`config.mk`:
```
export PLATFORM = ihp-sg13g2
export DESIGN_NAME = slot_ctrl
export DESIGN_NICKNAME = d
export VERILOG_FILES = /design/src/rtl/slot_pkg.sv /design/src/rtl/slot_judge.sv /design/src/rtl/slot_ctrl.sv
export SDC_FILE = /design/constraint.sdc
export NUM_CORES = 1
export LEC_CHECK = 0
export ABC_AREA = 1
export BUFFER_PORTS_ARGS = -buffer_cell sg13g2_buf_4
export CORE_UTILIZATION = 61
export DETAILED_ROUTE_END_ITERATION = 12
export PLACE_DENSITY = 0.91
export SLEW_MARGIN = 20
export SYNTH_ARGS = -nofsm -noshare
export SYNTH_HDL_FRONTEND = slang
export SYNTH_HIERARCHICAL = 1
export SYNTH_SLANG_ARGS = --single-unit
```
`constraint.sdc`:
```
create_clock -name clk -period 4.1 [get_ports clk]
set_clock_uncertainty 0.15 [all_clocks]
set_input_delay 0.41 -clock clk [delete_from_list [all_inputs] [get_ports clk]]
set_output_delay 0.41 -clock clk [all_outputs]
set_load 0.05 [all_outputs]
```
`src/rtl/slot_pkg.sv`:
```
// Shared types and constants for the three-reel slot sequencer.
package slot_pkg;

  localparam int REEL_W = 4;

  typedef enum logic [2:0] {
    IDLE   = 3'd0,
    SPIN0  = 3'd1,
    SPIN1  = 3'd2,
    SPIN2  = 3'd3,
    JUDGE  = 3'd4,
    RESULT = 3'd5
  } state_t;

  localparam logic [1:0] WIN_NONE    = 2'b00;
  localparam logic [1:0] WIN_PAIR    = 2'b01;
  localparam logic [1:0] WIN_JACKPOT = 2'b10;

endpackage

```
`src/rtl/slot_judge.sv`:
```
// Combinational win classifier for three reel digits; also used by the display path.
module slot_judge
  import slot_pkg::*;
(
  input  logic [REEL_W-1:0] reel0,
  input  logic [REEL_W-1:0] reel1,
  input  logic [REEL_W-1:0] reel2,
  output logic [1:0]        win
);

  always_comb begin
    win = WIN_NONE;
    if (reel0 == reel1 && reel1 == reel2) begin
      win = WIN_JACKPOT;
    end else if (reel0 == reel1 || reel1 == reel2 || reel0 == reel2) begin
      win = WIN_PAIR;
    end
  end

endmodule

```
`src/rtl/slot_ctrl.sv`:
```
// Three-reel slot game sequencer: reel enables, stop-on-press, win judging, credits.
//
// state  | meaning
// IDLE   | waiting for a start press (needs credit > 0)
// SPIN0  | all reels spinning, next press stops reel 0
// SPIN1  | reels 1,2 spinning, next press stops reel 1
// SPIN2  | reel 2 spinning, next press stops reel 2
// JUDGE  | one cycle: classify final digits, pay out
// RESULT | show result for RESULT_TICKS ticks, then back to IDLE
module slot_ctrl
  import slot_pkg::*;
#(
  parameter int RESULT_TICKS = 3,
  parameter int INIT_CREDIT  = 10,
  parameter int JACKPOT_PAY  = 10,
  parameter int PAIR_PAY     = 2,
  parameter int CREDIT_MAX   = 99
) (
  input  logic              clk,
  input  logic              i_sclr_n,
  input  logic              i_tick,
  input  logic              i_btn_pulse,
  input  logic [REEL_W-1:0] i_reel0,
  input  logic [REEL_W-1:0] i_reel1,
  input  logic [REEL_W-1:0] i_reel2,
  output logic [2:0]        o_reel_en,
  output logic              o_busy,
  output logic              o_result_vld,
  output logic [1:0]        o_win,
  output logic [6:0]        o_credit
);

  localparam int CNT_W = (RESULT_TICKS > 1) ? $clog2(RESULT_TICKS) : 1;

  state_t           state, state_nxt;
  logic [2:0]       spin_mask;
  logic [CNT_W-1:0] tick_cnt;
  logic [6:0]       credit;
  logic [1:0]       win;
  logic [1:0]       judge_win;
  logic [7:0]       pay;
  logic [7:0]       credit_sum;
  logic [6:0]       credit_paid;
  logic             start;
  logic             last_tick;

  slot_judge u_judge (
    .reel0 (i_reel0),
    .reel1 (i_reel1),
    .reel2 (i_reel2),
    .win   (judge_win)
  );

  assign start     = i_btn_pulse && (credit != 7'd0);
  assign last_tick = i_tick && (tick_cnt == CNT_W'(RESULT_TICKS - 1));

  // Payout is summed at 8 bits so the clamp sees any overshoot past CREDIT_MAX.
  always_comb begin
    pay = 8'd0;
    case (judge_win)
      WIN_JACKPOT: pay = 8'(JACKPOT_PAY);
      WIN_PAIR:    pay = 8'(PAIR_PAY);
      default:     pay = 8'd0;
    endcase
    credit_sum  = {1'b0, credit} + pay;
    credit_paid = (credit_sum > 8'(CREDIT_MAX)) ? 7'(CREDIT_MAX) : credit_sum[6:0];
  end

  always_ff @(posedge clk) begin
    if (!i_sclr_n) state <= IDLE;
    else           state <= state_nxt;
  end

  always_comb begin
    state_nxt = state;
    case (state)
      IDLE:    if (start)       state_nxt = SPIN0;
      SPIN0:   if (i_btn_pulse) state_nxt = SPIN1;
      SPIN1:   if (i_btn_pulse) state_nxt = SPIN2;
      SPIN2:   if (i_btn_pulse) state_nxt = JUDGE;
      JUDGE:                    state_nxt = RESULT;
      RESULT:  if (last_tick)   state_nxt = IDLE;
      default:                  state_nxt = IDLE;
    endcase
  end

  always_ff @(posedge clk) begin
    if (!i_sclr_n) begin
      spin_mask <= 3'b000;
      tick_cnt  <= '0;
      win       <= WIN_NONE;
      credit    <= 7'(INIT_CREDIT);
    end else begin
      case (state)
        IDLE: if (start) begin
          credit    <= credit - 7'd1;
          spin_mask <= 3'b111;
          win       <= WIN_NONE;
        end
        SPIN0: if (i_btn_pulse) spin_mask[0] <= 1'b0;
        SPIN1: if (i_btn_pulse) spin_mask[1] <= 1'b0;
        SPIN2: if (i_btn_pulse) spin_mask[2] <= 1'b0;
        JUDGE: begin
          win      <= judge_win;
          credit   <= credit_paid;
          tick_cnt <= '0;
        end
        RESULT: if (i_tick) tick_cnt <= tick_cnt + CNT_W'(1);
        default: spin_mask <= 3'b000;
      endcase
    end
  end

  always_comb begin
    o_reel_en    = spin_mask & {3{i_tick}};
    o_busy       = (state != IDLE);
    o_result_vld = (state == RESULT);
    o_win        = win;
    o_credit     = credit;
  end

endmodule

```
# After elaboration in Yosys (flattened, before gate mapping)
# Index checks and enable logic that the tools add are counted.
# classes
addsub,3
mul,0
div_mod_pow,0
order_cmp,1
n_eq_ne,17
shifts,0
muxes,21
bitwise_logic,4
n_reduce_logical,19
# op_table
operator,n
$mux 3,6
$pmux 3 s6,1
$mux 7,2
$pmux 7 s2,1
$eq 4x4->1,3
$reduce_or 4->1,3
$ne 2x2->1 const B,5
$pmux 1 s3,3
$reduce_and 3->1,3
$add 7x8->8,1
$gt 8x7->1 const B,1
$pmux 2 s2,2
$pmux 4 s2,1
$reduce_bool 7->1,1
$sub 7x1->7 const B,1
$eq 3x2->1 const B,2
$eq 3x3->1 const B,2
$mux 2,3
$reduce_and 5->1,1
$eq 2x2->1 const B,2
$reduce_and 2->1,2
$reduce_bool 2->1,2
$and 3x3->3,1
$eq 3x1->1 const B,1
9 further kinds,15
# word_totals
reg_bits,17
latchBits,0
ramBits,0
mem_bits_ro,0
input_bits,16
out_inout_bits,14
word_cells,72
memories,0

# Logic depth before layout (Yosys ltp)
# Gate-level depths: netlist (run 1).
# depth
depth_word,11
mapped_depth,21

# Modules after synthesis
# Netlist (run 1), hierarchy kept.
# modules_own_cells
mod,instances,cells_per_inst,area_per_inst_um2,seq_area_each_um2
slot_ctrl,1,181,2193.5,832.8
slot_judge,1,26,297.6,0.0

# Worst setup path before layout (run 1)
# Ideal clock, no wire load.
# synth_timing
path_type,in2reg
startpoint,input i_reel1[3]
endpoint,register credit[2] (netlist: o_credit[2])
setup_ns,0.125
t_arrival_ns,1.690
path_slack_ns,2.136
stages,17
path_cell_list,xnor2_1 nand2_1 nor2_2 inv_2 nor2_2 a21oi_1 xnor2_1 nor3_1 nand2_2 nand2_2 nand2_1 xnor2_1 nand2_1 nand2_2 inv_2 nand2b_1 a21oi_1
# synth_between
elab_cells_between_ends,14
cone_classes,add/sub (1); order compare (1); eq/ne (4); mux (5); reduce/logical (3)
# synth_lines
element,line_no,text
"start, declared",slot_ctrl.sv:24,"input logic [REEL_W-1:0] i_reel1,"
$eq 4x4->1,slot_judge.sv:13,if (reel0 == reel1 && reel1 == reel2) begin
$logic_and 1x1->1 *,slot_judge.sv:13,
$mux 2 *,slot_judge.sv:13,
via judge_win[1],slot_ctrl.sv:40,logic [1:0] judge_win;
$eq 2x1->1 / $eq 2x2->1 (equally long branches),slot_ctrl.sv:60,case (judge_win)
$pmux 4 s2 *,slot_ctrl.sv:60,
$add 7x8->8 *,slot_ctrl.sv:65,"credit_sum = {1'b0, credit} + pay;"
$gt 8x7->1,slot_ctrl.sv:66,credit_paid = (credit_sum > 8'(CREDIT_MAX)) ? 7'(CREDIT_MAX) : credit_sum[6:0];
$mux 7 *,slot_ctrl.sv:66,
$pmux 7 s2 *,slot_ctrl.sv:94,case (state)
"end signal, assigned",slot_ctrl.sv:92,credit <= 7'(INIT_CREDIT);
"end signal, assigned",slot_ctrl.sv:96,credit <= credit - 7'd1;
"end signal, assigned",slot_ctrl.sv:105,credit <= credit_paid;
"end, declared",slot_ctrl.sv:38,logic [6:0] credit;
# The timed path passes the listed nets; every way through them passes the cells marked *.
# A chain may end at the register's enable or synchronous reset.

# Worst setup path after layout (run 1)
# layout_timing
startpoint,input i_reel0[3]
endpoint,register credit[3] (netlist: o_credit[3])
# layout_between
elab_cells_between_ends,14
cone_classes,add/sub (1); order compare (1); eq/ne (4); mux (5); reduce/logical (3)
# layout_lines
element,line_no,text
"start, declared",slot_ctrl.sv:23,"input logic [REEL_W-1:0] i_reel0,"
$eq 4x4->1 *,slot_judge.sv:13,
$logic_and 1x1->1 *,slot_judge.sv:13,
$mux 2 *,slot_judge.sv:13,
via judge_win[1],slot_ctrl.sv:40,
$eq 2x1->1 / $eq 2x2->1 (equally long branches),slot_ctrl.sv:60,
$pmux 4 s2 *,slot_ctrl.sv:60,
$add 7x8->8 *,slot_ctrl.sv:65,
$gt 8x7->1,slot_ctrl.sv:66,
$mux 7 *,slot_ctrl.sv:66,
$pmux 7 s2 *,slot_ctrl.sv:94,
# Marked as above.

==> summary.md, run 1 <==
| Metric | Value |
|---|---|
| Compound-cell area share of the yosys netlist | `14.5%` |
| Slew Limit Fails | `0` |
| Setup Buffers After CTS | `0` |
| Post-synth top area share | `33.4%` |
| Syn avg cell area | `12.0 sq um` |
| Hold WS | `0.180 ns` |
| Synth Register Bits | `17` |
| Num CTS Buffers | `5` |
| Core Area | `3830 sq um` |
| Minimum clock period | `2.07 ns` |
| Port Buffers | `29` |
| Share of cells above drive strength 1 | `22.2%` |
| Status | `finished, final reports clean` |
| Fmax | `484 MHz` |
| Pwr/cell area | `238 nW/um^2` |
| H-tree depth | `2` |
| Clock latency on the worst-skew pair | `0.19 ns` |
| Gate Count Post-Synth | `207` |
| DP Area | `3030 sq um` |
| Drt initial violations | `124` |
| Worst setup EP type | `register` |
| Setup TNS | `0 ns` |
| Post-synth top area cell | `dfrbpq_1` |
| Vias per cell | `5.43` |
| Simple-Gate Fraction of Synth Area | `33.4%` |
| WHS Endpoint | `spin_mask[2]` |
| Hold_buf cts | `0` |
| Worst setup SP type | `input port` |
| # DRC | `0` |
| RR Startpoint | `o_credit[1]` |
| Row Count | `16` |
| Area share of xor/xnor cells in the synthesized design | `9.91%` |
| CP Data Arrival Time | `1.98 ns` |
| Die Ht | `98.9 microns` |
| Hold_sp | `spin_mask[2]` |
| Routability cong. | `0.480` |
| Clk root buf | `buf_2` |
| Crit path kind | `in2reg` |
| Final Power | `0.737 mW` |
| Final wirelength | `4910 microns` |
| Ant. Diodes | `0` |
| Post-synthesis sequential area ratio | `33.4%` |
| Slew margin rel. | `91.4%` |
| Synth warnings | `4` |
| Area of the mapped netlist | `2490 sq um` |
| Vias in the first global route | `1421` |
| Total number of vias | `1417` |
| Final hold violation count | `0` |
| Register-to-Register Path Depth | `14` |
| Initial core utilization | `65.0%` |
| Peak supply drop | `5.14 mV` |
| N_taps | `0` |
| Die X-Extent | `98.9 microns` |
| Clock Tree Buf Depth | `2` |
| First-pass GRT wire length | `8270 microns` |
| Area Growth Syn to Fin | `24.3%` |
| CTS resizes | `0` |
| Hold depth | `2` |
| Max_cap viols | `0` |
| Worst path max stage delay | `0.14 ns` |
| Final worst path period share | `50.4%` |
| Final Non-Filler Cells | `261` |
| DRT Pass-1 Iters | `4` |
| RSZ-0062 raised after global routing | `false` |
| Largest net degree at the start of global routing | `9` |
| WP data required | `4.02 ns` |
| Multiplexer area fraction after synthesis | `0%` |
| Slowest CP cell | `nand3_1` |
| CTS tree | `done` |
| HP Class | `reg2reg` |
| Synth cell types | `24` |
| Reg clk slew, reported paths | `0.06 ns` |
| RR Endpoint | `o_credit[0]` |
| Lkg Pwr | `60.2 nW` |
| Post-DP HPWL | `3960 microns` |
| Most frequent CP cell | `nand2_1` |
| CP Cell Sequence | `buf_4 -> xnor2_1 -> nand2_1 -> inv_1 -> nand2_2 -> nor2_2 -> a21oi_1 -> inv_1 -> nand3_1 -> nand2_1 -> inv_1 -> nand2_2 -> nand2_2 -> nand2_1 -> nand2_1 -> nor2_1 -> nand2_1 -> nand3_1 -> nand2_1 -> nand2_1 -> nand2_1` |
| I/O Pins | `30` |
| Pin slew with the least headroom to its limit | `0.214 ns` |
| Initial antenna violation count | `0` |
| Post-route ant nets | `0` |
| Post-Place Cells | `253` |
| Final instance area | `3100 sq um` |
| Max FO, Critical Path | `6` |
| Nets | `276` |
| Synth area leaders | `dfrbpq_1 (33%), nand2_1 (12%), xnor2_1 (9.3%), a21oi_1 (6.2%), nor2_1 (6.1%)` |
| Reg2reg setup slack | `2.43 ns` |
| Gr usage total | `7.69%` |
| Routed WL per cell | `18.8 microns` |
| Final Setup Violations | `0` |
| Clock tree sinks | `17` |
| GRT overflow | `0` |
| Pins over their fanout limit | `0` |
| Die ar. | `9780 sq um` |
| Main combinational cell family by area after synthesis | `simple AND/OR/NAND/NOR gates` |
power by group:
group / internal [mW] / switching (mW) / total, mW
Sequential: 0.283 / 0.0339 / 0.317
Clock: 0.0264 / 0.0386 / 0.0650
Combinational: 0.128 / 0.227 / 0.355
Total: 0.437 / 0.299 / 0.737
worst max-delay path: cells and delay by family:
family | cells | cell delay [ns]
simple gates | 15 | 1.13
compound gates | 1 | 0.12
xor+xnor | 1 | 0.09
buf+inv | 4 | 0.24
area by class of cell:
cell class | instances | area (sq um)
Tie cell | 17 | 123
Multi-Input combinational cell | 155 | 1440
Inverter | 32 | 194
Clock inverter | 3 | 16.3
Timing Repair Buffer | 32 | 443
Fill cell | 195 | 737
Clock buffer | 5 | 45.4
Sequential cell | 17 | 833
cells by family after synthesis:
group / count (synthesis)
buf+inv: 34
compound gates: 38
xor+xnor: 17
flops: 17
simple gates: 100
other cells: 1
metrics by stage:
| step | worst slack [ns] | utilization, % |
|---|---|---|
| after global routing | 1.86 | 80.8 |
| after global placement | 1.92 | 79.2 |
| after CTS | 2.06 | 80.8 |
| final | 2.03 | 80.8 |
| after floorplan | 2.14 | - |
| after detailed placement | 1.86 | 79.2 |
Yosys cell counts:
| cell | instances |
|---|---|
| a21oi_1 | 17 |
| a21o_1 | 1 |
| nand4_1 | 2 |
| nor3_2 | 1 |
| tiehi | 1 |
| nand2_1 | 42 |
| nand2_2 | 10 |
| inv_4 | 2 |
| a221oi_1 | 1 |
| nor2_2 | 6 |
| a22oi_1 | 4 |
| nor2_1 | 21 |
| nor3_1 | 2 |
| inv_2 | 5 |
| xnor2_1 | 16 |
| o21ai_1 | 15 |
| buf_2 | 1 |
| dfrbpq_1 | 17 |
| nor2b_1 | 3 |
| nand3_1 | 11 |
| nand2b_1 | 2 |
| buf_1 | 1 |
| xor2_1 | 1 |
| inv_1 | 25 |
how the worst max path moves through the flow:
stage | start | cells after the start | slack (ns) | end
floorplan | i_reel1[3] | 17 | 2.14 | o_credit[2]
global placement | i_reel1[0] | 21 | 1.92 | o_credit[3]
detailed placement | i_reel0[3] | 21 | 1.86 | o_credit[3]
CTS | i_reel0[3] | 21 | 2.06 | o_credit[3]
global route | i_reel1[3] | 21 | 1.86 | o_credit[3]
finish | i_reel0[3] | 21 | 2.03 | o_credit[3]
sequential cells by signal, summed over array words and instances, names as in the netlist:
signal and count:
o_credit 7, o_win 2, spin_mask 3, state 3, tick_cnt 2
cell usage in the layout, fill, tap and decap left out, types with 3 or more instances in the layout:
master and count:
nand2_1 42, buf_4 29, inv_1 28, nor2_1 21, a21oi_1 17, dfrbpq_1 17, tiehi 17, xnor2_1 16
o21ai_1 15, nand3_1 11, nand2_2 10, nor2_2 6, inv_2 5, buf_2 5, a22oi_1 4, nor2b_1 3
buf_1 3
per-layer routing:
layer	wire length [microns]	GRT usage [%]	vias to the layer above
Metal3	2020	11.0	41
Metal1	-	-	760
Metal2	2710	21.0	616
Metal4	180	0	0
Metal5	0	0	-
Power figures use the tool's default switching activity.
==> run 2: changes to the inputs <==
--- a/config.mk
+++ b/config.mk
@@ -7,9 +7,9 @@
 export LEC_CHECK = 0
 export ABC_AREA = 1
 export BUFFER_PORTS_ARGS = -buffer_cell sg13g2_buf_4
-export CORE_UTILIZATION = 61
+export CORE_UTILIZATION = 56
 export DETAILED_ROUTE_END_ITERATION = 12
-export PLACE_DENSITY = 0.91
+export PLACE_DENSITY = 0.85
 export SLEW_MARGIN = 20
 export SYNTH_ARGS = -nofsm -noshare
 export SYNTH_HDL_FRONTEND = slang
==> constraint.sdc (replaced) <==
create_clock -name clk -period 2.1 [get_ports clk]
set_clock_uncertainty 0.15 [all_clocks]
set_input_delay 0.21 -clock clk [delete_from_list [all_inputs] [get_ports clk]]
set_output_delay 0.21 -clock clk [all_outputs]
set_load 0.05 [all_outputs]
==> run 2 against run 1 <==
Effect of this change:
- combinational power rose by 92%
- critical endpoint unchanged
- sequential share of layout area stayed put
- utilization decreased by 8.1 points
==> summary.md, run 2 (synthesis results as in run 1) <==
| Metric | Value |
|---|---|
| Final wirelength | `4750 microns` |
| GRT busiest layer | `Metal2` |
| Reg area | `833 sq um` |
| Max_cap viols | `0` |
| First-pass GRT wire length | `8180 microns` |
| H-tree depth | `2` |
| Die ar. | `10300 sq um` |
| DRT Pass-1 Iters | `4` |
| Setup Buffers After CTS | `0` |
| Worst setup SP type | `input port` |
| CTS resizes | `0` |
| Vias in the first global route | `1444` |
| RSZ-0062 raised after global routing | `false` |
| Status | `finished, final reports clean` |
| Peak supply drop | `4.43 mV` |
| Pins over their fanout limit | `0` |
| Slew margin rel. | `91.5%` |
| Max FO, Critical Path | `6` |
| Initial core utilization | `58.5%` |
| Final Util | `72.7%` |
| Ant. Diodes | `0` |
| Num CTS Buffers | `5` |
| Pin slew with the least headroom to its limit | `0.214 ns` |
| Drt initial violations | `104` |
| Metal3 GRT Util | `9.53%` |
| DP Area | `3030 sq um` |
| Clock Tree Buf Depth | `2` |
| Area of the multi-input gates | `1440 sq um` |
| Post-route ant nets | `0` |
| Row Count | `17` |
| WP data required | `2.02 ns` |
| Core Area | `4260 sq um` |
| Slew Limit Fails | `0` |
| Routability cong. | `0.493` |
| Port Buffers | `29` |
| Setup TNS | `0 ns` |
| Reg clk slew, reported paths | `0.06 ns` |
| Routed WL per cell | `18.2 microns` |
| Area Growth Syn to Fin | `24.3%` |
| Metal4 Usage GRT | `0%` |
| Die Ht | `102 microns` |
| Final hold violation count | `0` |
| Die X-Extent | `102 microns` |
| Fmax | `533 MHz` |
| Lkg Pwr | `84.7 nW` |
| Nets | `276` |
| I/O Pins | `30` |
| Clock latency on the worst-skew pair | `0.19 ns` |
| Gr usage total | `6.93%` |
| Hold_buf cts | `0` |
| Largest net degree at the start of global routing | `9` |
| # DRC | `0` |
| Clock tree sinks | `17` |
| Grt Metal2 use | `19.6%` |
| Pwr/cell area | `461 nW/um^2` |
| CTS tree | `done` |
| Total number of vias | `1392` |
| Worst setup EP type | `register` |
| Most common cell after layout, fill and taps aside | `nand2_1` |
| Vias per cell | `5.33` |
| N_taps | `0` |
| Post-DP HPWL | `3980 microns` |
| HP Class | `in2reg` |
| Clk root buf | `buf_2` |
| Minimum clock period | `1.88 ns` |
| Leading cell types in the layout, fill and taps excluded | `nand2_1 (42), buf_4 (29), inv_1 (28), nor2_1 (21)` |
| Max reg flops | `7` |
| Final Setup Violations | `0` |
| GRT overflow | `0` |
| Share of cells above drive strength 1 | `22.2%` |
| Initial antenna violation count | `0` |
| Final worst path period share | `89.4%` |
| Fill cells | `236` |
| Crit path kind | `in2reg` |
| CP Data Arrival Time | `1.80 ns` |
| Final instance area | `3100 sq um` |
==> run 2: report_power, final <==
group,total [mW],internal (mW),switching [mW]
Sequential,0.619,0.552,0.0671
Clock,0.127,0.0516,0.0757
Combinational,0.682,0.250,0.431
==> run 2: routing by layer <==
metal | wire, microns | share of wire (%)
Metal3 | 1820 | 38
Metal4 | 187 | 3.9
Metal5 | 0 | 0
Metal2 | 2740 | 58
==> run 2: worst paths after layout <==
path / start / end / slack [ns] / cells past startpoint
worst max-delay path: i_reel0[2] / o_credit[3] / 0.22 / 21
worst min-delay path: i_sclr_n / o_credit[0] / 0.04 / 3
worst max register to register: o_credit[1] / o_credit[0] / 0.44 / 14
worst min register to register: spin_mask[1] / spin_mask[1] / 0.17 / 2
==> run 2: stage by stage <==
| step | setup WS, ns | power (mW) | hold slack [ns] | cells |
|---|---|---|---|---|
| after floorplan | 0.336 | 1.10 | 0.135 | 223 |
| after global placement | 0.128 | 1.30 | 0.155 | 253 |
| after detailed placement | 0.0476 | 1.31 | 0.153 | 253 |
| after CTS | 0.248 | 1.44 | 0.0285 | 261 |
| after global routing | 0.0350 | 1.54 | 0.0163 | 261 |
| final | 0.223 | 1.43 | 0.0400 | 261 |
==> run 2: worst max-delay path: stages <==
cell     delay, ns
buf_4         0.07
xnor2_1       0.10
nand2_2       0.09
inv_2         0.04
nand2_2       0.05
nor2_2        0.13
a21oi_1       0.12
inv_1         0.07
nand3_1       0.14
nand2_1       0.09
inv_1         0.05
nand2_2       0.05
nand2_2       0.08
nand2_1       0.05
nand2_1       0.07
nor2_1        0.08
nand2_1       0.10
nand3_1       0.06
nand2_1       0.05
nand2_1       0.04
nand2_1       0.05
==> run 2: area by class of cell <==
cell class | count | area share, %
clock buffer | 5 | 1.47
clock inverter | 3 | 0.528
inverter | 32 | 6.27
multi-input combinational | 155 | 46.5
sequential | 17 | 26.9
tie | 17 | 3.99
timing repair buffer | 32 | 14.3
==> run 3: changes to the inputs <==
--- a/config.mk
+++ b/config.mk
@@ -7,10 +7,11 @@
 export LEC_CHECK = 0
 export ABC_AREA = 1
 export BUFFER_PORTS_ARGS = -buffer_cell sg13g2_buf_4
-export CORE_UTILIZATION = 56
+export CELL_PAD_IN_SITES_DETAIL_PLACEMENT = 1
+export CELL_PAD_IN_SITES_GLOBAL_PLACEMENT = 1
+export CORE_UTILIZATION = 42
 export DETAILED_ROUTE_END_ITERATION = 12
 export PLACE_DENSITY = 0.85
-export SLEW_MARGIN = 20
 export SYNTH_ARGS = -nofsm -noshare
 export SYNTH_HDL_FRONTEND = slang
 export SYNTH_HIERARCHICAL = 1
==> run 3 against run 2 <==
Effect of this change:
- utilization is 18 points lower
- maximum frequency is 4.7% higher
- wire length is 7.8% higher
- critical path depth is 2 lower
- combinational power is 0.7% higher
- die area is 21% higher
- worst setup slack better by 0.084 ns
- total power is 3.8% higher
- clock power is 36% higher
- register-to-register slack better by 0.02 ns
- highest routed layer unchanged
==> summary.md, run 3 (synthesis results as in run 1) <==
| Metric | Value |
|---|---|
| Final worst path period share | `85.4%` |
| Nets | `277` |
| Pins over their fanout limit | `0` |
| Final wirelength | `5120 microns` |
| Ant. Diodes | `0` |
| Worst setup EP type | `register` |
| Leading cell types in the layout, fill and taps excluded | `nand2_1 (42), buf_4 (34), inv_1 (28), nor2_1 (21)` |
| Setup Buffers After CTS | `0` |
| Crit path kind | `in2reg` |
| Post-route setup slack | `0.307 ns` |
| HP Class | `in2reg` |
| # DRC | `0` |
| RSZ-0062 raised after global routing | `false` |
| Setup TNS | `0 ns` |
| Slowest CP cell | `a21oi_1` |
| I/O Pins | `30` |
| Clock tree sinks | `17` |
| Clock latency on the worst-skew pair | `0.19 ns` |
| DP Worst Slack | `0.0909 ns` |
| CTS resizes | `0` |
| CTS tree | `done` |
| First-pass GRT wire length | `8750 microns` |
| Worst path max stage delay | `0.16 ns` |
| Drt initial violations | `42` |
| Share of cells above drive strength 1 | `22.1%` |
| DRT Pass-1 Iters | `7` |
| Die ar. | `12500 sq um` |
| Vias per cell | `5.18` |
| Most common cell after layout, fill and taps aside | `nand2_1` |
| Fill cells | `442` |
| Clk root buf | `buf_4` |
| Routed WL per cell | `19.5 microns` |
| Port Buffers | `29` |
| Gr usage total | `6.23%` |
| Total number of vias | `1356` |
| Post-DP HPWL | `4320 microns` |
| Post-route ant nets | `0` |
| Pwr/cell area | `473 nW/um^2` |
| Routability cong. | `0.487` |
| Max FO, Critical Path | `5` |
| Hold_buf cts | `0` |
| Lkg Pwr | `153 nW` |
| Pin slew with the least headroom to its limit | `0.216 ns` |
| CP Cell Sequence | `buf_4 -> xnor2_1 -> nand2_2 -> nor2_2 -> nor2_1 -> a21oi_1 -> inv_1 -> nand3_1 -> nand2_1 -> inv_1 -> nand2_2 -> nand2_2 -> nand2_1 -> xnor2_1 -> nand2_1 -> nand2_2 -> inv_2 -> nand2_1 -> a21oi_1` |
| Area Growth Syn to Fin | `25.6%` |
| Top Family by Delay on Critical Path | `simple AND/OR/NAND/NOR gates` |
| Largest net degree at the start of global routing | `9` |
| Worst setup SP type | `input port` |
| Initial antenna violation count | `0` |
| H-tree depth | `2` |
| Core Area | `5770 sq um` |
| Vias in the first global route | `1496` |
| Num CTS Buffers | `5` |
| CP Data Arrival Time | `1.71 ns` |
| Peak supply drop | `5.49 mV` |
| Die Ht | `112 microns` |
| Reg clk slew, reported paths | `0.04 ns` |
| Initial core utilization | `43.2%` |
| Fmax | `558 MHz` |
| Slew margin rel. | `91.4%` |
| WP buf/inv | `4` |
| Slew Limit Fails | `0` |
| Status | `finished, final reports clean` |
| Max reg flops | `7` |
| Clock Tree Buf Depth | `2` |
| Final hold violation count | `0` |
| Row Count | `20` |
| Die X-Extent | `112 microns` |
| GRT overflow | `0` |
| Minimum clock period | `1.79 ns` |
| N_taps | `0` |
| Final Setup Violations | `0` |
| Max_cap viols | `0` |
| Final Power | `1.48 mW` |
| Final Util | `54.2%` |
| WP data required | `2.01 ns` |
-- run 3: layer usage --
metal,GRT usage (%),up-vias,wire length [microns]
Metal5,0,-,0
Metal4,0,0,99
Metal3,9.08,19,2080
Metal2,16.8,573,2930
Metal1,-,764,-
-- run 3: stage by stage --
step	hold WS, ns	std cells	area (sq um)
2_1_floorplan	0.135	223	2610
3_3_place_gp	0.150	254	3040
3_5_place_dp	0.155	254	3040
4_1_cts	0.0534	262	3130
5_1_grt	0.0518	262	3130
6_report	0.0581	262	3130
-- run 3: worst paths after layout --
| path | start | depth (start not counted) | slack [ns] | end |
|---|---|---|---|---|
| max | i_reel2[1] | 19 | 0.31 | o_credit[4] |
| min | i_sclr_n | 3 | 0.06 | state[0] |
| max reg2reg | o_credit[1] | 14 | 0.46 | o_credit[0] |
| min reg2reg | spin_mask[1] | 2 | 0.16 | spin_mask[1] |
-- run 3: tightest hold or removal path, stage by stage --
cell,delay [ns]
buf_4,0.08
o21ai_1,0.04
a21oi_1,0.03
-- run 3: layout make-up --
type                    count  area (sq um)  area share [%]
clock inverters             3          16.3           0.522
multi-input cells         155          1440            46.0
flip-flops and latches     17           833            26.6
inverters                  32           194            6.20
tie cells                  17           123            3.94
repair buffers             33           450            14.4
clock buffers               5          72.6            2.32
-- run 3: power breakdown --
part,switching [mW],total [mW],internal (mW)
Combinational,0.437,0.687,0.250
Clock,0.0810,0.173,0.0917
Sequential,0.0677,0.622,0.554
Total,0.585,1.48,0.896
